`config.mk`:
```
export PLATFORM = ihp-sg13g2
export DESIGN_NAME = axicb_slv_switch_rd
export DESIGN_NICKNAME = d
export VERILOG_FILES = /design/src/rtl/axicb_slv_switch_rd.sv
export SDC_FILE = /design/constraint.sdc
export NUM_CORES = 1
export LEC_CHECK = 0
export ABC_AREA = 0
export BUFFER_PORTS_ARGS = -buffer_cell sg13g2_buf_4
export CAP_MARGIN = 5
export CORE_AREA = 20 20 165 111
export CTS_CLUSTER_DIAMETER = 60
export DETAILED_ROUTE_END_ITERATION = 16
export DIE_AREA = 0 0 185 131
export GPL_ROUTABILITY_DRIVEN = 0
export PLACE_DENSITY = 0.81
export SYNTH_ARGS = -nofsm -noshare
export SYNTH_HDL_FRONTEND = slang
export SYNTH_SLANG_ARGS = --single-unit
```
`constraint.sdc`:
```
create_clock -name aclk -period 3.8 [get_ports aclk]
set_input_delay 0.57 -clock aclk [delete_from_list [all_inputs] [get_ports aclk]]
set_output_delay 0.57 -clock aclk [all_outputs]
set_load 0.005 [all_outputs]
```
`src/rtl/axicb_slv_switch_rd.sv`:
```
// Read-path slave switch: decodes AR requests onto up to four slaves, answers
// unmapped reads with DECERR bursts and round-robin arbitrates returning R bursts.
module axicb_slv_switch_rd #(
    parameter int                    AXI_ADDR_W      = 16,
    parameter int                    AXI_ID_W        = 8,
    parameter int                    AXI_DATA_W      = 8,
    parameter int                    SLV_NB          = 4,
    parameter logic [AXI_ADDR_W-1:0] SLV0_START_ADDR = AXI_ADDR_W'('h0000),
    parameter logic [AXI_ADDR_W-1:0] SLV0_END_ADDR   = AXI_ADDR_W'('h0FFF),
    parameter logic [AXI_ADDR_W-1:0] SLV1_START_ADDR = AXI_ADDR_W'('h1000),
    parameter logic [AXI_ADDR_W-1:0] SLV1_END_ADDR   = AXI_ADDR_W'('h1FFF),
    parameter logic [AXI_ADDR_W-1:0] SLV2_START_ADDR = AXI_ADDR_W'('h2000),
    parameter logic [AXI_ADDR_W-1:0] SLV2_END_ADDR   = AXI_ADDR_W'('h2FFF),
    parameter logic [AXI_ADDR_W-1:0] SLV3_START_ADDR = AXI_ADDR_W'('h3000),
    parameter logic [AXI_ADDR_W-1:0] SLV3_END_ADDR   = AXI_ADDR_W'('h3FFF),
    parameter int                    ARCH_W          = AXI_ID_W + AXI_ADDR_W + 8,
    parameter int                    RCH_W           = AXI_ID_W + AXI_DATA_W + 2
) (
    input  logic                    aclk,
    input  logic                    aresetn,
    input  logic                    i_arvalid,
    output logic                    i_arready,
    input  logic [ARCH_W-1:0]       i_arch,
    output logic                    i_rvalid,
    input  logic                    i_rready,
    output logic                    i_rlast,
    output logic [RCH_W-1:0]        i_rch,
    output logic [SLV_NB-1:0]       o_arvalid,
    input  logic [SLV_NB-1:0]       o_arready,
    output logic [ARCH_W-1:0]       o_arch,
    input  logic [SLV_NB-1:0]       o_rvalid,
    output logic [SLV_NB-1:0]       o_rready,
    input  logic [SLV_NB-1:0]       o_rlast,
    input  logic [SLV_NB*RCH_W-1:0] o_rch
);

    localparam int NREQ  = SLV_NB + 1;
    localparam int IDX_W = $clog2(NREQ);

    localparam logic [AXI_ADDR_W-1:0] START_ADDR [4] =
        '{SLV0_START_ADDR, SLV1_START_ADDR, SLV2_START_ADDR, SLV3_START_ADDR};
    localparam logic [AXI_ADDR_W-1:0] END_ADDR [4] =
        '{SLV0_END_ADDR, SLV1_END_ADDR, SLV2_END_ADDR, SLV3_END_ADDR};

    typedef enum logic {R_IDLE, R_LOCK} r_state_t;
    typedef enum logic {ERR_IDLE, ERR_RESP} err_state_t;

    logic [AXI_ADDR_W-1:0] ar_addr;
    logic [AXI_ID_W-1:0]   ar_id;
    logic [7:0]            ar_len;
    logic [SLV_NB-1:0]     slv_hit;
    logic                  mapped;

    assign ar_addr = i_arch[AXI_ID_W +: AXI_ADDR_W];
    assign ar_id   = i_arch[0 +: AXI_ID_W];
    assign ar_len  = i_arch[AXI_ID_W+AXI_ADDR_W +: 8];
    assign o_arch  = i_arch;

    // First matching window wins, so overlapping maps resolve to the lowest index.
    always_comb begin
        slv_hit = '0;
        mapped  = 1'b0;
        for (int unsigned k = 0; k < SLV_NB; k++) begin
            if (!mapped && ar_addr >= START_ADDR[k] && ar_addr <= END_ADDR[k]) begin
                slv_hit[k] = 1'b1;
                mapped     = 1'b1;
            end
        end
    end

    err_state_t            err_state, err_state_nxt;
    logic [AXI_ID_W-1:0]   err_id, err_id_nxt;
    logic [7:0]            err_cnt, err_cnt_nxt;
    logic                  err_valid, err_last, ar_err_hs, err_hs;
    logic [RCH_W-1:0]      err_rch;

    assign err_valid = (err_state == ERR_RESP);
    assign err_last  = err_valid && (err_cnt == '0);
    assign ar_err_hs = i_arvalid && !mapped && (err_state == ERR_IDLE);
    assign o_arvalid = aresetn ? (slv_hit & {SLV_NB{i_arvalid}}) : '0;
    assign i_arready = aresetn && (mapped ? |(o_arready & slv_hit) : (err_state == ERR_IDLE));

    always_comb begin
        err_rch                 = '0;
        err_rch[RCH_W-2 +: 2]   = 2'b11;
        err_rch[0 +: AXI_ID_W]  = err_id;
    end

    r_state_t              r_state, r_state_nxt;
    logic [IDX_W-1:0]      ptr, ptr_nxt, lock_idx, lock_nxt, pick_idx, gnt_idx, ptr_wrap;
    logic                  pick_any, gnt_any, r_hs, r_done;
    logic [NREQ-1:0]       req, last_v, gnt_vec;
    logic [RCH_W-1:0]      rch_all [NREQ];
    int unsigned           slot;

    assign req    = {err_valid, o_rvalid};
    assign last_v = {err_last, o_rlast};

    always_comb begin
        for (int unsigned k = 0; k < SLV_NB; k++) rch_all[k] = o_rch[k*RCH_W +: RCH_W];
        rch_all[SLV_NB] = err_rch;
    end

    always_comb begin
        pick_any = 1'b0;
        pick_idx = '0;
        slot     = 0;
        for (int unsigned i = 0; i < NREQ; i++) begin
            slot = 32'(ptr) + i;
            if (slot >= NREQ) slot = slot - NREQ;
            if (!pick_any && req[slot]) begin
                pick_any = 1'b1;
                pick_idx = IDX_W'(slot);
            end
        end
    end

    always_comb begin
        gnt_any = pick_any;
        gnt_idx = pick_idx;
        if (r_state == R_LOCK) begin
            gnt_any = 1'b1;
            gnt_idx = lock_idx;
        end
    end

    assign gnt_vec  = gnt_any ? (NREQ'(1) << gnt_idx) : '0;
    assign i_rvalid = aresetn && gnt_any && req[gnt_idx];
    assign i_rlast  = aresetn && gnt_any && last_v[gnt_idx];
    assign i_rch    = (aresetn && gnt_any) ? rch_all[gnt_idx] : '0;
    assign o_rready = aresetn ? (gnt_vec[SLV_NB-1:0] & {SLV_NB{i_rready}}) : '0;
    assign r_hs     = i_rvalid && i_rready;
    assign r_done   = r_hs && i_rlast;
    assign err_hs   = r_hs && gnt_vec[SLV_NB];
    assign ptr_wrap = (gnt_idx == IDX_W'(SLV_NB)) ? '0 : gnt_idx + 1'b1;

    always_comb begin
        r_state_nxt = r_state;
        ptr_nxt     = ptr;
        lock_nxt    = lock_idx;
        case (r_state)
            R_IDLE: begin
                if (r_done) begin
                    ptr_nxt = ptr_wrap;
                end else if (i_rvalid) begin
                    r_state_nxt = R_LOCK;
                    lock_nxt    = gnt_idx;
                end
            end
            R_LOCK: begin
                if (r_done) begin
                    r_state_nxt = R_IDLE;
                    ptr_nxt     = ptr_wrap;
                end
            end
            default: r_state_nxt = R_IDLE;
        endcase
    end

    always_comb begin
        err_state_nxt = err_state;
        err_id_nxt    = err_id;
        err_cnt_nxt   = err_cnt;
        case (err_state)
            ERR_IDLE: begin
                if (ar_err_hs) begin
                    err_state_nxt = ERR_RESP;
                    err_id_nxt    = ar_id;
                    err_cnt_nxt   = ar_len;
                end
            end
            ERR_RESP: begin
                if (err_hs) begin
                    if (err_cnt == '0) err_state_nxt = ERR_IDLE;
                    else               err_cnt_nxt   = err_cnt - 1'b1;
                end
            end
            default: err_state_nxt = ERR_IDLE;
        endcase
    end

    always_ff @(posedge aclk) begin
        if (!aresetn) begin
            r_state   <= R_IDLE;
            ptr       <= '0;
            lock_idx  <= '0;
            err_state <= ERR_IDLE;
            err_id    <= '0;
            err_cnt   <= '0;
        end else begin
            r_state   <= r_state_nxt;
            ptr       <= ptr_nxt;
            lock_idx  <= lock_nxt;
            err_state <= err_state_nxt;
            err_id    <= err_id_nxt;
            err_cnt   <= err_cnt_nxt;
        end
    end

endmodule

```
## Word-level counts from Yosys, hierarchy flattened

Index checks and enable logic that the tools add are counted.

| cells by class | value |
|---|---|
| add/subtract/negate cells | 11 |
| magnitude comparators | 19 |
| reductions and logical operators | 33 |
| equal/unequal tests | 4 |
| mux-type cells | 60 |
| bitwise logic cells | 7 |
| shifts and indexed selects | 1 |

Operators by type and width:

| operator | count |
|---|---|
| $lt A32 B4 Y1 const B | 5 |
| $mux W32 | 5 |
| $bmux W18 S3 | 1 |
| $mux W18 | 3 |
| $ge A16 B14 Y1 const B | 2 |
| $le A16 B14 Y1 const B | 2 |
| $mux W1 | 27 |
| $mux W3 | 8 |
| $mux W8 | 3 |
| $bmux W1 S3 | 7 |
| $logic_and A1 B1 Y1 | 20 |
| $sub A4 B3 Y5 const B | 4 |
| $ge A16 B13 Y1 const B | 1 |
| $ge A4 B3 Y1 const B | 4 |
| $le A16 B12 Y1 const B | 1 |
| $le A16 B13 Y1 const B | 1 |
| $pmux W8 S2 | 1 |
| $and A4 B4 Y4 | 3 |
| $add A3 B2 Y4 const B | 2 |
| $logic_not A1 Y1 | 8 |
| $logic_not A8 Y1 | 1 |
| $mux W4 | 2 |
| $sub A8 B1 Y8 const B | 1 |
| $reduce_and A3 Y1 | 2 |
| other kinds (17) | 21 |

| storage, ports and cells | value |
|---|---|
| register bits | 24 |

## Logic depth before layout (Yosys ltp)

Gate-level depths: netlist of the first run.

| logic depth | value |
|---|---|
| word-level depth | 25 |
| depth in mapped cells | 18 |

## Worst setup path after synthesis of the first run

No wires, ideal clock.

| timing | value |
|---|---|
| kind | input to output |
| from | input o_rvalid[0] |
| to | output i_rch[16] |
| arrival | 2.277 ns |
| data required time | 3.230 ns |
| path slack | 0.953 ns |
| stages | 13 |
| cell sequence | buf_1 -> or2_1 -> mux4_1 -> and3_1 -> buf_1 -> mux2_1 -> nand3b_1 -> nand3b_1 -> buf_8 -> buf_16 -> buf_1 -> mux4_1 -> a21o_1 |

| on the way | value |
|---|---|
| cells in the longest elaborated chain, start to end | 21 |
| elaborated cells on any way between the ends | 36 |
| those cells by class | mux (26); bitwise (1); reduce/logical (9) |

Ends and longest elaborated chain:

| item | RTL line | text |
|---|---|---|
| from (decl) | 31 | `input logic [SLV_NB-1:0] o_rvalid,` |
| $bmux W1 S3 | 111 | `if (!pick_any && req[slot]) begin` |
| $mux W1 (implied by the code) | 111 |  |
| $mux W1 | 111 |  |
| $logic_not A1 Y1 | 111 |  |
| $logic_and A1 B1 Y1 | 111 |  |
| $mux W1 | 111 |  |
| $logic_not A1 Y1 | 111 |  |
| $logic_and A1 B1 Y1 | 111 |  |
| [... 4 more ...] | n/a |  |
| $logic_not A1 Y1 | 111 |  |
| $logic_and A1 B1 Y1 | 111 |  |
| $mux W3 | 111 |  |
| $mux W3 | 121 | `if (r_state == R_LOCK) begin` |
| $not A3 Y4 (implied by the code) | 130 | `assign i_rch = (aresetn && gnt_any) ? rch_all[gnt_idx] : '0;` |
| $bmux W18 S3 | 130 |  |
| $mux W18 (implied by the code) (2 in a row) | 130 |  |
| $mux W18 (*) | 130 |  |
| to (decl) | 27 | `output logic [RCH_W-1:0] i_rch,` |

Every way passes the cells marked *; elsewhere a longest branch is shown, timed or not. The select of a mux whose other input is x is not followed.

## Final worst setup path of the first run

| timing | value |
|---|---|
| from | register ptr[2] |
| to | output i_rch[13] |

| on the way | value |
|---|---|
| cells in the longest elaborated chain, start to end | 23 |
| elaborated cells on any way between the ends | 55 |
| those cells by class | add/sub (9); order compare (5); mux (31); bitwise (1); reduce/logical (9) |

Ends and longest elaborated chain:

| item | RTL line | text |
|---|---|---|
| from (decl) | 90 | `logic [IDX_W-1:0] ptr, ptr_nxt, lock_idx, lock_nxt, pick_idx, gnt_idx, ptr_wrap;` |
| from (signal assigned) | 192 | `ptr <= ptr_nxt;` |
| parallel branches: the longest is 22 deep, another holds $sub A4 B3 Y5 | n/a |  |
| $mux W18 (*) | 130 |  |

Mark *: on every way between the ends. The select of a mux whose other input is x is not followed.

==> results of run 1 <==
## cell type report
type                    count  area [um2]  share of cell area
inverters                  25       136.1             0.01766
flip-flops and latches     24        1176              0.1526
clock buffers               5       117.9             0.01530
multi-input cells         297        3554              0.4613
repair buffers            195        2547              0.3306
tie cells                  24       174.2             0.02260
## cell usage after synthesis, drive strengths merged, types with 3 or more instances
master / n / area (um2)
nor2b: 9 / 85.28
a21o: 9 / 114.3
nand4: 5 / 54.43
a221oi: 10 / 145.2
nor4: 5 / 65.32
buf: 70 / 696.7
a22oi: 15 / 162.7
nand2: 47 / 341.1
dfrbpq: 24 / 1176
mux2: 19 / 344.7
mux4: 22 / 838.3
nor2: 30 / 217.7
nor3: 14 / 127.0
inv: 25 / 136.1
o21ai: 25 / 226.8
a21oi: 22 / 199.6
and4: 3 / 43.55
nand2b: 14 / 127.0
or2: 4 / 36.29
nand3: 15 / 136.1
and2: 23 / 208.7
## worst min-delay path: stages, from the launching register on
cell and delay [ns]:
dfrbpq_1 0.17, nand2_1 0.04, o21ai_1 0.05
## kinds of logic after synthesis
| logic type | synth area share |
|---|---|
| AO/OA/AOI/OAI | 0.1524 |
| XOR/XNOR | 0.005212 |
| buffers and inverters | 0.1495 |
| flip-flops | 0.2111 |
| multiplexers | 0.2124 |
| other | 0.001303 |
| AND/OR/NAND/NOR | 0.2681 |
## power groups by stage
stage	Combinational, mW	Sequential (mW)	Clock (mW)
after floorplan	0.474	0.380	0
after global placement	0.637	0.386	0
after detailed placement	0.650	0.386	0
after CTS	0.652	0.383	0.165
after global routing	0.701	0.384	0.172
final	0.655	0.383	0.162
## per-layer routing
layer   GRT usage  up-vias
Metal4  0.0003683        9
Metal1          -     1752
Metal3     0.1570       79
Metal2     0.2106     1593
Metal5          0        -
## sequential cells by signal (all words and copies together) (netlist names)
signal,count
err_cnt,8
r_state,1
err_state,1
ptr,3
lock_idx,3
err_id,8
## worst min-delay path by stage
| stage | end | cells after the start |
|---|---|---|
| 6_report | err_cnt[3]$_SDFFE_PN0P_ | 2 |
| 4_1_cts | err_cnt[3]$_SDFFE_PN0P_ | 2 |
| 3_3_place_gp | err_cnt[5]$_SDFFE_PN0P_ | 2 |
| 2_1_floorplan | err_cnt[3]$_SDFFE_PN0P_ | 2 |
| 3_5_place_dp | err_cnt[3]$_SDFFE_PN0P_ | 2 |
| 5_1_grt | err_id[0]$_SDFFE_PN0P_ | 2 |
## stage by stage
stage / setup slack [ns] / cells
5_1_grt: 0.1357 / 570
6_report: 0.3090 / 570
4_1_cts: 0.3351 / 570
3_5_place_dp: 0.4808 / 565
2_1_floorplan: 0.9532 / 440
3_3_place_gp: 0.5373 / 565
==> results.md, run 1 <==
* Outcome: finished, final reports clean
* Metal3 Wirelength at 7.820 mm
* Finished Cell Area at a little under 8000 um2
* Min Tclk post-route at around 3.5 ns
* Worst reg2reg path endpoint: err_cnt[0]$_SDFFE_PN0P_
* Worst Setup EP: i_rch[13]
* End-of-flow core utilization at 0.6135
* Data required, critical path at around 3.2 ns
* WL Metal2 at 8.468 mm
* R2R cell count at 16
* RSZ-0062 raised after global routing: false
* # setup viols final at 0
* Worst R2R Start: ptr[2]$_SDFFE_PN0P_
* Share of layout cells above drive strength 1 at 0.2860
* N_diodes at 0
* CP max FO at 8
* CTS Buf Count at 5
* Sink Count at 24
* Main synth FF type: dfrbpq_1
* Peak VDD IR at 3.305 mV
* Most frequent cells in the layout: buf_4, nand2_1, buf_1, nor2_1
* Final hold slack at just under 0.3 ns
* Most common cell after layout, fill and taps aside: buf_4
* Max Slew Vio Count at 0
* Area after DPL at 7588 um2
* Critical path's slowest cell: o21ai_1
* Buf+Inv Stages, Crit Path at 6
* Final period utilization at 0.9187
* Ports at 181
* Post-DRT Antenna Nets at 0
* Initial Util at 0.4434
* Total power at 1.200 mW
* First-pass GRT wire length at around 25 mm
* Hold buffer count at CTS at 0
* Crit-path leading delay family: buffers and inverters
* Internal at between 0.8 and 0.9 mW
* Power share of the clock group at 0.135
* Post-cts sizing count at 0
* N_taps at 0
* Sw frac at 0.2974
* Synthesized area per cell at 13.36 um2
* Final hold violations at 0
* # rows at 23
* Die height at 131 um
* Stages on worst setup path at 14
* Top sig layer: Metal5
* CTS tree: done
* Critical Path Sink Type: primary output
* Most used cell, CP: buf_1
* Sw Pwr at 0.3570 mW
* Area grow syn2layout at 38.34%
* IO buf count at 156
* Max Freq at 0.2865 GHz
* Count of cell types in the netlist at 32
* Die area at 24240 um2
* CP cell instances: buf_1, buf_1, and2_1, a22oi_1, and3_1, nor4_1, a221oi_1, o21ai_1, buf_1, buf_1, buf_1, mux4_1, and2_1, buf_4
* Worst reg-to-reg setup slack at 0.53 ns
* Mapped Cells at ~420
* Max-cap viol count at 0
* Fill count at just under 700
* Largest net degree at the start of global routing at 9
* Leak pwr at around 360 nW
* Power density cells at 155.8 nW/um2
* FF+latch count, synth at 24
* Clock-pin slew on the worst setup and hold paths at 0.03 ns
* Nets at between 600 and 700
* Least-Margin Pin Slew at 0.4372 ns
* CP arrival at 2.92 ns
* Final HPWL DP at 14.76 mm
* Die X-Extent at about 190 um
* WL/cell at 29.40 um
* Avg Vias per Cell at 6.023
* CTS max path bufs at 2
* Fin Clk Skew at 0.001371 ns
* Seq pwr share at 0.319
* Routed Metal4 length at 409 um
* Crit path from: ptr[2]$_SDFFE_PN0P_
* Comb power frac at 0.546
* Vias in the first global route at 3599
* Max-fanout violation count at 0
* Yosys Warn Count at 1
* Hold path start: err_cnt[3]$_SDFFE_PN0P_
* Iteration-0 DRC Markers at ~270
* Register area share after synthesis at 0.2111
* Max-slew headroom at 0.8256
* Hold crit path type: reg2reg
* GRT Total Usage at 0.09067
* Setup TNS Final at 0 ns
* Post-Synthesis Cell Area at 5570 um2
* Post-Route WL at 16.76 mm
* Crit Path Category: reg2out
* Post-CTS setup buffers at 0
* Detailed Routing Iterations Pass 1 at 4
* CP startpoint kind: register
* Via Count at 3433
* Grt ovf at 0
* Clock latency on the worst-skew pair at 0.14 ns
* Antenna violations before repair at 0
* Slowest stage delay, CP at approximately 0.40 ns
* # DRC at 0
* Core Region at 12560 um2
* Root Buffer: buf_8
* H-tree depth at 2
Note: power is estimated with default switching activity, not from simulation.
==> run 2: changes to the inputs <==
--- a/config.mk
+++ b/config.mk
@@ -8,12 +8,14 @@
 export ABC_AREA = 0
 export BUFFER_PORTS_ARGS = -buffer_cell sg13g2_buf_4
 export CAP_MARGIN = 5
-export CORE_AREA = 20 20 165 111
+export CELL_PAD_IN_SITES_DETAIL_PLACEMENT = 2
+export CELL_PAD_IN_SITES_GLOBAL_PLACEMENT = 2
+export CORE_AREA = 20 20 214 140
 export CTS_CLUSTER_DIAMETER = 60
 export DETAILED_ROUTE_END_ITERATION = 16
-export DIE_AREA = 0 0 185 131
+export DIE_AREA = 0 0 234 160
 export GPL_ROUTABILITY_DRIVEN = 0
-export PLACE_DENSITY = 0.81
+export PLACE_DENSITY = 0.83
 export SYNTH_ARGS = -nofsm -noshare
 export SYNTH_HDL_FRONTEND = slang
 export SYNTH_SLANG_ARGS = --single-unit
==> constraint.sdc (replaced) <==
create_clock -name aclk -period 3.2 [get_ports aclk]
set_input_delay 0.48 -clock aclk [delete_from_list [all_inputs] [get_ports aclk]]
set_output_delay 0.48 -clock aclk [all_outputs]
set_load 0.005 [all_outputs]
==> run 2 against run 1 <==
Effect of this change:
- sequential power up 19%
- count of clock-buffer cells in the layout unchanged
- wire length up 22%
- sequential cell count unchanged
- critical path depth unchanged
- cell count up 2.1%
- clock power up 22%
- critical endpoint is now i_rch[7]
- largest power group unchanged
- highest routed layer is now Metal4
==> results.md, run 2 (synthesized netlist as in run 1, its figures left out) <==
* N_taps at 0 (unchanged)
* CTS tree: done
* Hold buffer count at CTS at 0 (unchanged)
* Clock latency on the worst-skew pair at 0.15 ns (about the same)
* Largest net degree at the start of global routing at 9 (unchanged)
* Buf+Inv Stages, Crit Path at 6 (unchanged)
* Critical path's slowest cell: dfrbpq_1
* DP Worst Slack at 0.09804 ns (-0.3828 ns)
* Fill count at 1620 (+140%)
* Avg Vias per Cell at 5.990 (-0.55%)
* Antenna violations before repair at 0 (unchanged)
* N_diodes at 0 (unchanged)
* Post-Route WL at 20.38 mm (+22%)
* Top Registers: err_cnt (8), err_id (8)
* Hold crit path type: reg2reg
* Initial Util at 0.2457 (-0.1977)
* # rows at 31 (+35%)
* Share of layout cells above drive strength 1 at 0.2990 (+0.01300)
* Final hold violations at 0 (unchanged)
* Critical Path Sink Type: primary output
* Die height at 160 um (+22%)
* Core Region at 22670 um2 (+80%)
* Nets at 704 (+1.7%)
* Sink Count at 24 (unchanged)
* Outcome: finished, final reports clean
* Max Freq at approximately 0.33 GHz
* CP max FO at 8 (unchanged)
* GR Util Metal3 at 0.1192 (-0.03782)
* Final setup margin at 0.1334 ns (-0.1756 ns)
* Fin Clk Skew at 0.002417 ns (+0.001047 ns)
* Power density cells at 190.9 nW/um2 (+23%)
* Min Tclk post-route at ~3 ns
* Final period utilization at 0.9583
* Setup TNS Final at 0 ns (unchanged)
* Ports at 181 (unchanged)
* Power share of the clock group at 0.132 (-0.003)
* Data required, critical path at 2.72 ns (-0.51 ns)
* Least-Margin Pin Slew at 0.3213 ns (-0.1159 ns)
* # setup viols final at 0 (unchanged)
* Sw frac at 0.3125 (+0.01511)
* IO buf count at 156 (unchanged)
* Most frequent cells in the layout: buf_4, nand2_1, buf_1, nor2_1
* Most common cell after layout, fill and taps aside: buf_4
* CP startpoint kind: register
* Post-DRT Antenna Nets at 0 (unchanged)
* Die area at 37440 um2 (+54%)
* Final HPWL DP at 17.58 mm (+19%)
* Slowest stage delay, CP at 0.29 ns (-0.11 ns)
* Grt ovf at 0 (unchanged)
* Crit Path Category: reg2out
* Root Buffer: buf_8
* Post-Place Cells at 567 (+0.35%)
* Final cell count without fillers at 582 (+2.1%)
* H-tree depth at 2 (unchanged)
* CTS max path bufs at 2 (unchanged)
* Seq pwr share at 0.305 (-0.014)
* Leak pwr at 964.1 nW (+170%)
* CP cell instances: buf_1, nor2_1, a221oi_1, nand4_1, a221oi_1, nand3b_1, nand3b_1, buf_1, buf_1, buf_1, mux4_1, a22oi_1, inv_1, buf_4
* Grt Metal4 use at 0 (-0.0003683)
* Clock-pin slew on the worst setup and hold paths at 0.03 ns (about the same)
* Crit path from: ptr[0]$_SDFFE_PN0P_
* Iteration-0 DRC Markers at 171 (-35%)
* Peak VDD IR at 6.092 mV (+84%)
* Max-slew headroom at 0.8719 (+0.04623)
* WL/cell at 35.02 um (+19%)
* Max-cap viol count at 0 (unchanged)
* Comb power frac at 0.563 (+0.017)
* GRT Total Usage at 0.06986 (-0.02081)
* Most used cell, CP: buf_1
* CTS Buf Count at 5 (unchanged)
* Top Usage Layer GRT: Metal2
* Metal2 usage at 0.1649 (-0.04577)
* Internal at 1.027 mW (+22%)
* CP arrival at 2.59 ns (-0.33 ns)
* Detailed Routing Iterations Pass 1 at 4 (unchanged)
* Final hold slack at 0.2981 ns (+0.003541 ns)
* First-pass GRT wire length at 30.02 mm (+20%)
* # DRC at 0 (unchanged)
* Die X-Extent at 234 um (+26%)
* Hold path start: err_cnt[3]$_SDFFE_PN0P_
* Worst R2R Start: ptr[0]$_SDFFE_PN0P_
* Max-fanout violation count at 0 (unchanged)
* Area grow syn2layout at 40.68%
* Vias in the first global route at 3854 (+7.1%)
* Max Slew Vio Count at 0 (unchanged)
* Crit-path leading delay family: buffers and inverters
* Sw Pwr at 0.4674 mW (+31%)
* Via Count at 3486 (+1.5%)
-- run 2: path summary, 6_finish.rpt --
path / to / slack, ns / depth (start not counted)
setup reg to reg: lock_idx[2]$_SDFFE_PN0P_ / 0.21 / 14
hold reg to reg: err_cnt[3]$_SDFFE_PN0P_ / 0.30 / 2
setup / recovery: i_rch[7] / 0.13 / 14
hold / removal: err_cnt[3]$_SDFFE_PN0P_ / 0.30 / 2
-- run 2: cell type report --
class	count	area (um2)	area share
sequential	24	1176	0.1500
tie	24	174.2	0.02223
multi-input combinational	297	3562	0.4545
clock buffer	5	117.9	0.01505
timing repair buffer	207	2671	0.3408
inverter	25	136.1	0.01737
-- run 2: through the flow --
step	area [um2]	power, mW	util
after global placement	7633	1.251	0.3367
final	7836	1.496	0.3457
after global routing	7836	1.570	0.3457
after CTS	7784	1.487	0.3434
after detailed placement	7633	1.278	0.3367
after floorplan	5737	1.015	-
-- run 2: worst min-delay path, stage by stage, from the launching register on --
cell and delay (ns):
dfrbpq_1 0.17, nand2_1 0.04, o21ai_1 0.05
-- run 2: metal layers --
layer	wire length, um	share of wire
Metal5	0	0
Metal2	10810	0.53
Metal4	197	0.0097
Metal3	9377	0.46
-- run 2: power by group through the flow --
stage	combinational (mW)	sequential [mW]	clock (mW)
2_1_floorplan	0.563	0.452	0
3_3_place_gp	0.791	0.459	0
3_5_place_dp	0.818	0.460	0
4_1_cts	0.831	0.457	0.199
5_1_grt	0.902	0.458	0.210
6_report	0.842	0.457	0.197
-- run 2: what timing repair did --
action	4_1_cts	5_1_grt
pin swaps	0	3
setup endpoints to repair	14	31
setup buffers	4	6
resized for setup	1	3
==> run 3: changes to the inputs <==
==> config.mk (replaced) <==
export PLATFORM = ihp-sg13g2
export DESIGN_NAME = axicb_slv_switch_rd
export DESIGN_NICKNAME = d
export VERILOG_FILES = /design/src/rtl/axicb_slv_switch_rd.sv
export SDC_FILE = /design/constraint.sdc
export NUM_CORES = 1
export LEC_CHECK = 0
export ABC_AREA = 1
export BUFFER_PORTS_ARGS = -buffer_cell sg13g2_buf_4
export CAP_MARGIN = 5
export CELL_PAD_IN_SITES_DETAIL_PLACEMENT = 2
export CELL_PAD_IN_SITES_GLOBAL_PLACEMENT = 2
export CORE_AREA = 20 20 215 141
export CTS_CLUSTER_DIAMETER = 60
export DETAILED_ROUTE_END_ITERATION = 16
export DIE_AREA = 0 0 235 161
export GPL_ROUTABILITY_DRIVEN = 0
export PLACE_DENSITY = 0.81
export SYNTH_ARGS = -nofsm -noshare
export SYNTH_HDL_FRONTEND = slang
export SYNTH_SLANG_ARGS = --single-unit
==> run 3 against run 2 <==
Effect of this change:
- sequential power up 5.9%
- hold slack worse by 0.0054 ns
- wire length down 3.9%
- critical path type unchanged
- largest power group unchanged
==> results.md, run 3 <==
* Core Region at 22780 um2 (+0.50%)
* Worst R2R Start: ptr[2]$_SDFFE_PN0P_
* Vias in the first global route at 3930 (+2.0%)
* Ports at 181 (unchanged)
* Register area share after synthesis at 0.2482 (+0.03705)
* Synth top area share at 0.2482 (+0.03705)
* Root Buffer: buf_8
* Post-Route WL at 19.58 mm (-3.9%)
* Crit Path Category: reg2out
* Largest cells by area after synthesis: dfrbpq_1, nand2_1, nor2_1, a21oi_1, a22oi_1
* Least-Margin Pin Slew at 0.3267 ns (+0.005432 ns)
* CTS max path bufs at 2 (unchanged)
* N_taps at 0 (unchanged)
* Post-Place Cells at 604 (+6.5%)
* Synthesized area per cell at 10.60 um2 (-21%)
* GRT Total Usage at 0.06621 (-0.003651)
* CP startpoint kind: register
* Main combinational cell family by area after synthesis: simple AND/OR/NAND/NOR gates
* Iteration-0 DRC Markers at 101 (-41%)
* Detailed Routing Iterations Pass 1 at 4 (unchanged)
* Yosys Warn Count at 1 (unchanged)
* # setup viols final at 0 (unchanged)
* Critical path's slowest cell: nand3_1
* Power density cells at 161.5 nW/um2 (-15%)
* Hold crit path type: reg2reg
* Hold buffer count at CTS at 0 (unchanged)
* Outcome: finished, final reports clean
* Post-Synthesis Cell Area at 4739 um2 (-15%)
* Peak VDD IR at 2.946 mV (-52%)
* Slowest stage delay, CP at 0.25 ns (-0.04 ns)
* Count of cell types in the netlist at 27 (-16%)
* Area fraction in and, or, nand and nor cells after synthesis at 0.3657 (+0.09761)
* Finished Cell Area at 7268 um2 (-7.2%)
* CP max FO at 6 (-2)
* IO buf count at 156 (unchanged)
* Max-cap viol count at 0 (unchanged)
* Data required, critical path at 2.72 ns (about the same)
* N_diodes at 0 (unchanged)
* Most frequent cells in the layout: buf_4, nand2_1, nor2_1, a21oi_1, inv_1
* Final hold slack at 0.2927 ns (-0.005362 ns)
* # rows at 31 (unchanged)
* Max-fanout violation count at 0 (unchanged)
* Share of layout cells above drive strength 1 at 0.3172 (+0.01826)
* Final cell count without fillers at 621 (+6.7%)
* Post-synth top cells: nand2_1, nor2_1, buf_1, inv_1, a21oi_1
* Most common cell after layout, fill and taps aside: buf_4
* Sink Count at 24 (unchanged)
* Clock latency on the worst-skew pair at 0.14 ns (about the same)
* End-of-flow core utilization at 0.3191 (-0.02664)
* Worst reg-to-reg setup slack at 0.34 ns (+0.13 ns)
* WL/cell at 31.53 um (-10%)
* Top Registers: err_cnt (8), err_id (8)
* Final hold violations at 0 (unchanged)
* Avg Vias per Cell at 5.597 (-6.5%)
* Nets at 743 (+5.5%)
* CTS Buf Count at 5 (unchanged)
* Compound-Gate Fraction of Synth Area at 0.2433 (+0.09094)
* Antenna violations before repair at 0 (unchanged)
* Fin Clk Skew at 0.003282 ns (+0.0008645 ns)
* Leak pwr at 998.2 nW (+3.5%)
* Die height at 161 um (+0.63%)
* Critical Path Sink Type: primary output
* First-pass GRT wire length at 28.82 mm (-4.0%)
* Initial Util at 0.2080 (-0.03769)
* Clock-pin slew on the worst setup and hold paths at 0.03 ns (about the same)
* Post-synthesis mux area share at 0 (-0.2124)
* Area grow syn2layout at 53.37%
* Count leader, synth: nand2_1
* Largest net degree at the start of global routing at 9 (unchanged)
* Post-DRT Antenna Nets at 0 (unchanged)
* Final period utilization at 0.9253 (-0.03304)
* Final HPWL DP at 17.20 mm (-2.1%)
* Max Freq at 0.3377 GHz (+3.6%)
* CP arrival at 2.48 ns (-0.11 ns)
* Hold path start: lock_idx[2]$_SDFFE_PN0P_
* Final setup margin at 0.2392 ns (+0.1057 ns)
* Max Slew Vio Count at 0 (unchanged)
* Crit path from: ptr[2]$_SDFFE_PN0P_
* Die area at 37840 um2 (+1.1%)
* Area after DPL at 7013 um2 (-8.1%)
* Setup TNS Final at 0 ns (unchanged)
* Min Tclk post-route at 2.961 ns (-0.1057 ns)
* Total power at 1.174 mW (-22%)
* FF+latch count, synth at 24 (unchanged)
* Main synth FF type: dfrbpq_1
* DP Worst Slack at 0.1367 ns (+0.03863 ns)
* Most used cell, CP: nand2_1
* Via Count at 3476 (-0.29%)
* CTS tree: done
* # DRC at 0 (unchanged)
* XOR/XNOR share of the synthesized area at 0.01838 (+0.01317)
* Area leader, netlist: dfrbpq_1
* Die X-Extent at 235 um (+0.43%)
* Mapped Cells at 447 (+7.2%)
* CP cell instances: inv_1, nand3_1, nand2_1, nand2_1, nand3_1, nand2_1, nand2_1, nand2_2, nor3_2, nand3_1, nand2_1, nor2_1, nor2b_2, nand2_2, inv_1, buf_2, buf_2, a22oi_1, a21oi_1, buf_4
* H-tree depth at 2 (unchanged)
* Grt ovf at 0 (unchanged)
* Max-slew headroom at 0.8697 (-0.002166)
-- run 3: changes by cell type after synthesis, moves of 10 or more --
| cell | delta |
|---|---|
| nor2_1 | +25 |
| mux4_1 | -22 |
| a21oi_1 | +21 |
| and2_1 | -21 |
| inv_1 | +19 |
| mux2_1 | -19 |
| a22oi_1 | +18 |
| nand2_1 | +18 |
| nand3_1 | +16 |
| buf_1 | -11 |
| a221oi_1 | -10 |
| nand2_2 | +10 |
-- run 3: worst paths after layout --
path                                   end  cells after the start
setup / recovery                 i_rch[13]                     20
hold / removal    lock_idx[2]$_SDFFE_PN0P_                      2
setup reg to reg   err_cnt[7]$_SDFFE_PN0P_                     27
hold reg to reg   lock_idx[2]$_SDFFE_PN0P_                      2
-- run 3: power breakdown --
| group | total (mW) | switching (mW) | internal (mW) |
|---|---|---|---|
| registers | 0.484 | 0.0227 | 0.461 |
| clock network | 0.188 | 0.0722 | 0.115 |
| logic | 0.501 | 0.270 | 0.231 |
| total | 1.17 | 0.365 | 0.808 |
-- run 3: layout make-up --
class / instances / area, um2
Fill cell: 1685 / 15510
Multi-Input combinational cell: 331 / 2996
Timing Repair Buffer: 192 / 2551
Sequential cell: 24 / 1176
Inverter: 45 / 254.0
Tie cell: 24 / 174.2
Clock buffer: 5 / 117.9
-- run 3: worst max-delay path: cells and delay by family (launching register included) --
kind                   cells  cell delay [ns]
AOI/OAI and AO/OA          2             0.20
buffers and inverters      5             0.55
DFF                        1             0.23
and+or+nand+nor           13             1.36
-- run 3: cells by family (layout without fill, tap and decap cells) --
family / Yosys count / after routing
other: 1 / 24
DFF: 24 / 24
AOI/OAI and AO/OA: 116 / 116
xor gates and xnor gates: 6 / 6
and+or+nand+nor: 209 / 209
buffers and inverters: 91 / 242
-- run 3: layer usage --
metal,vias up,GRT usage,routed length (um)
Metal1,1810,-,-
Metal2,1644,0.1584,10570
Metal3,22,0.1114,8920
Metal4,0,0,88
Metal5,-,0,0
-- run 3: repair_timing --
item                       CTS  global route
setup buffers                0            12
hold endpoints to repair     0             0
resized for setup            0            16
setup endpoints to repair    0            24
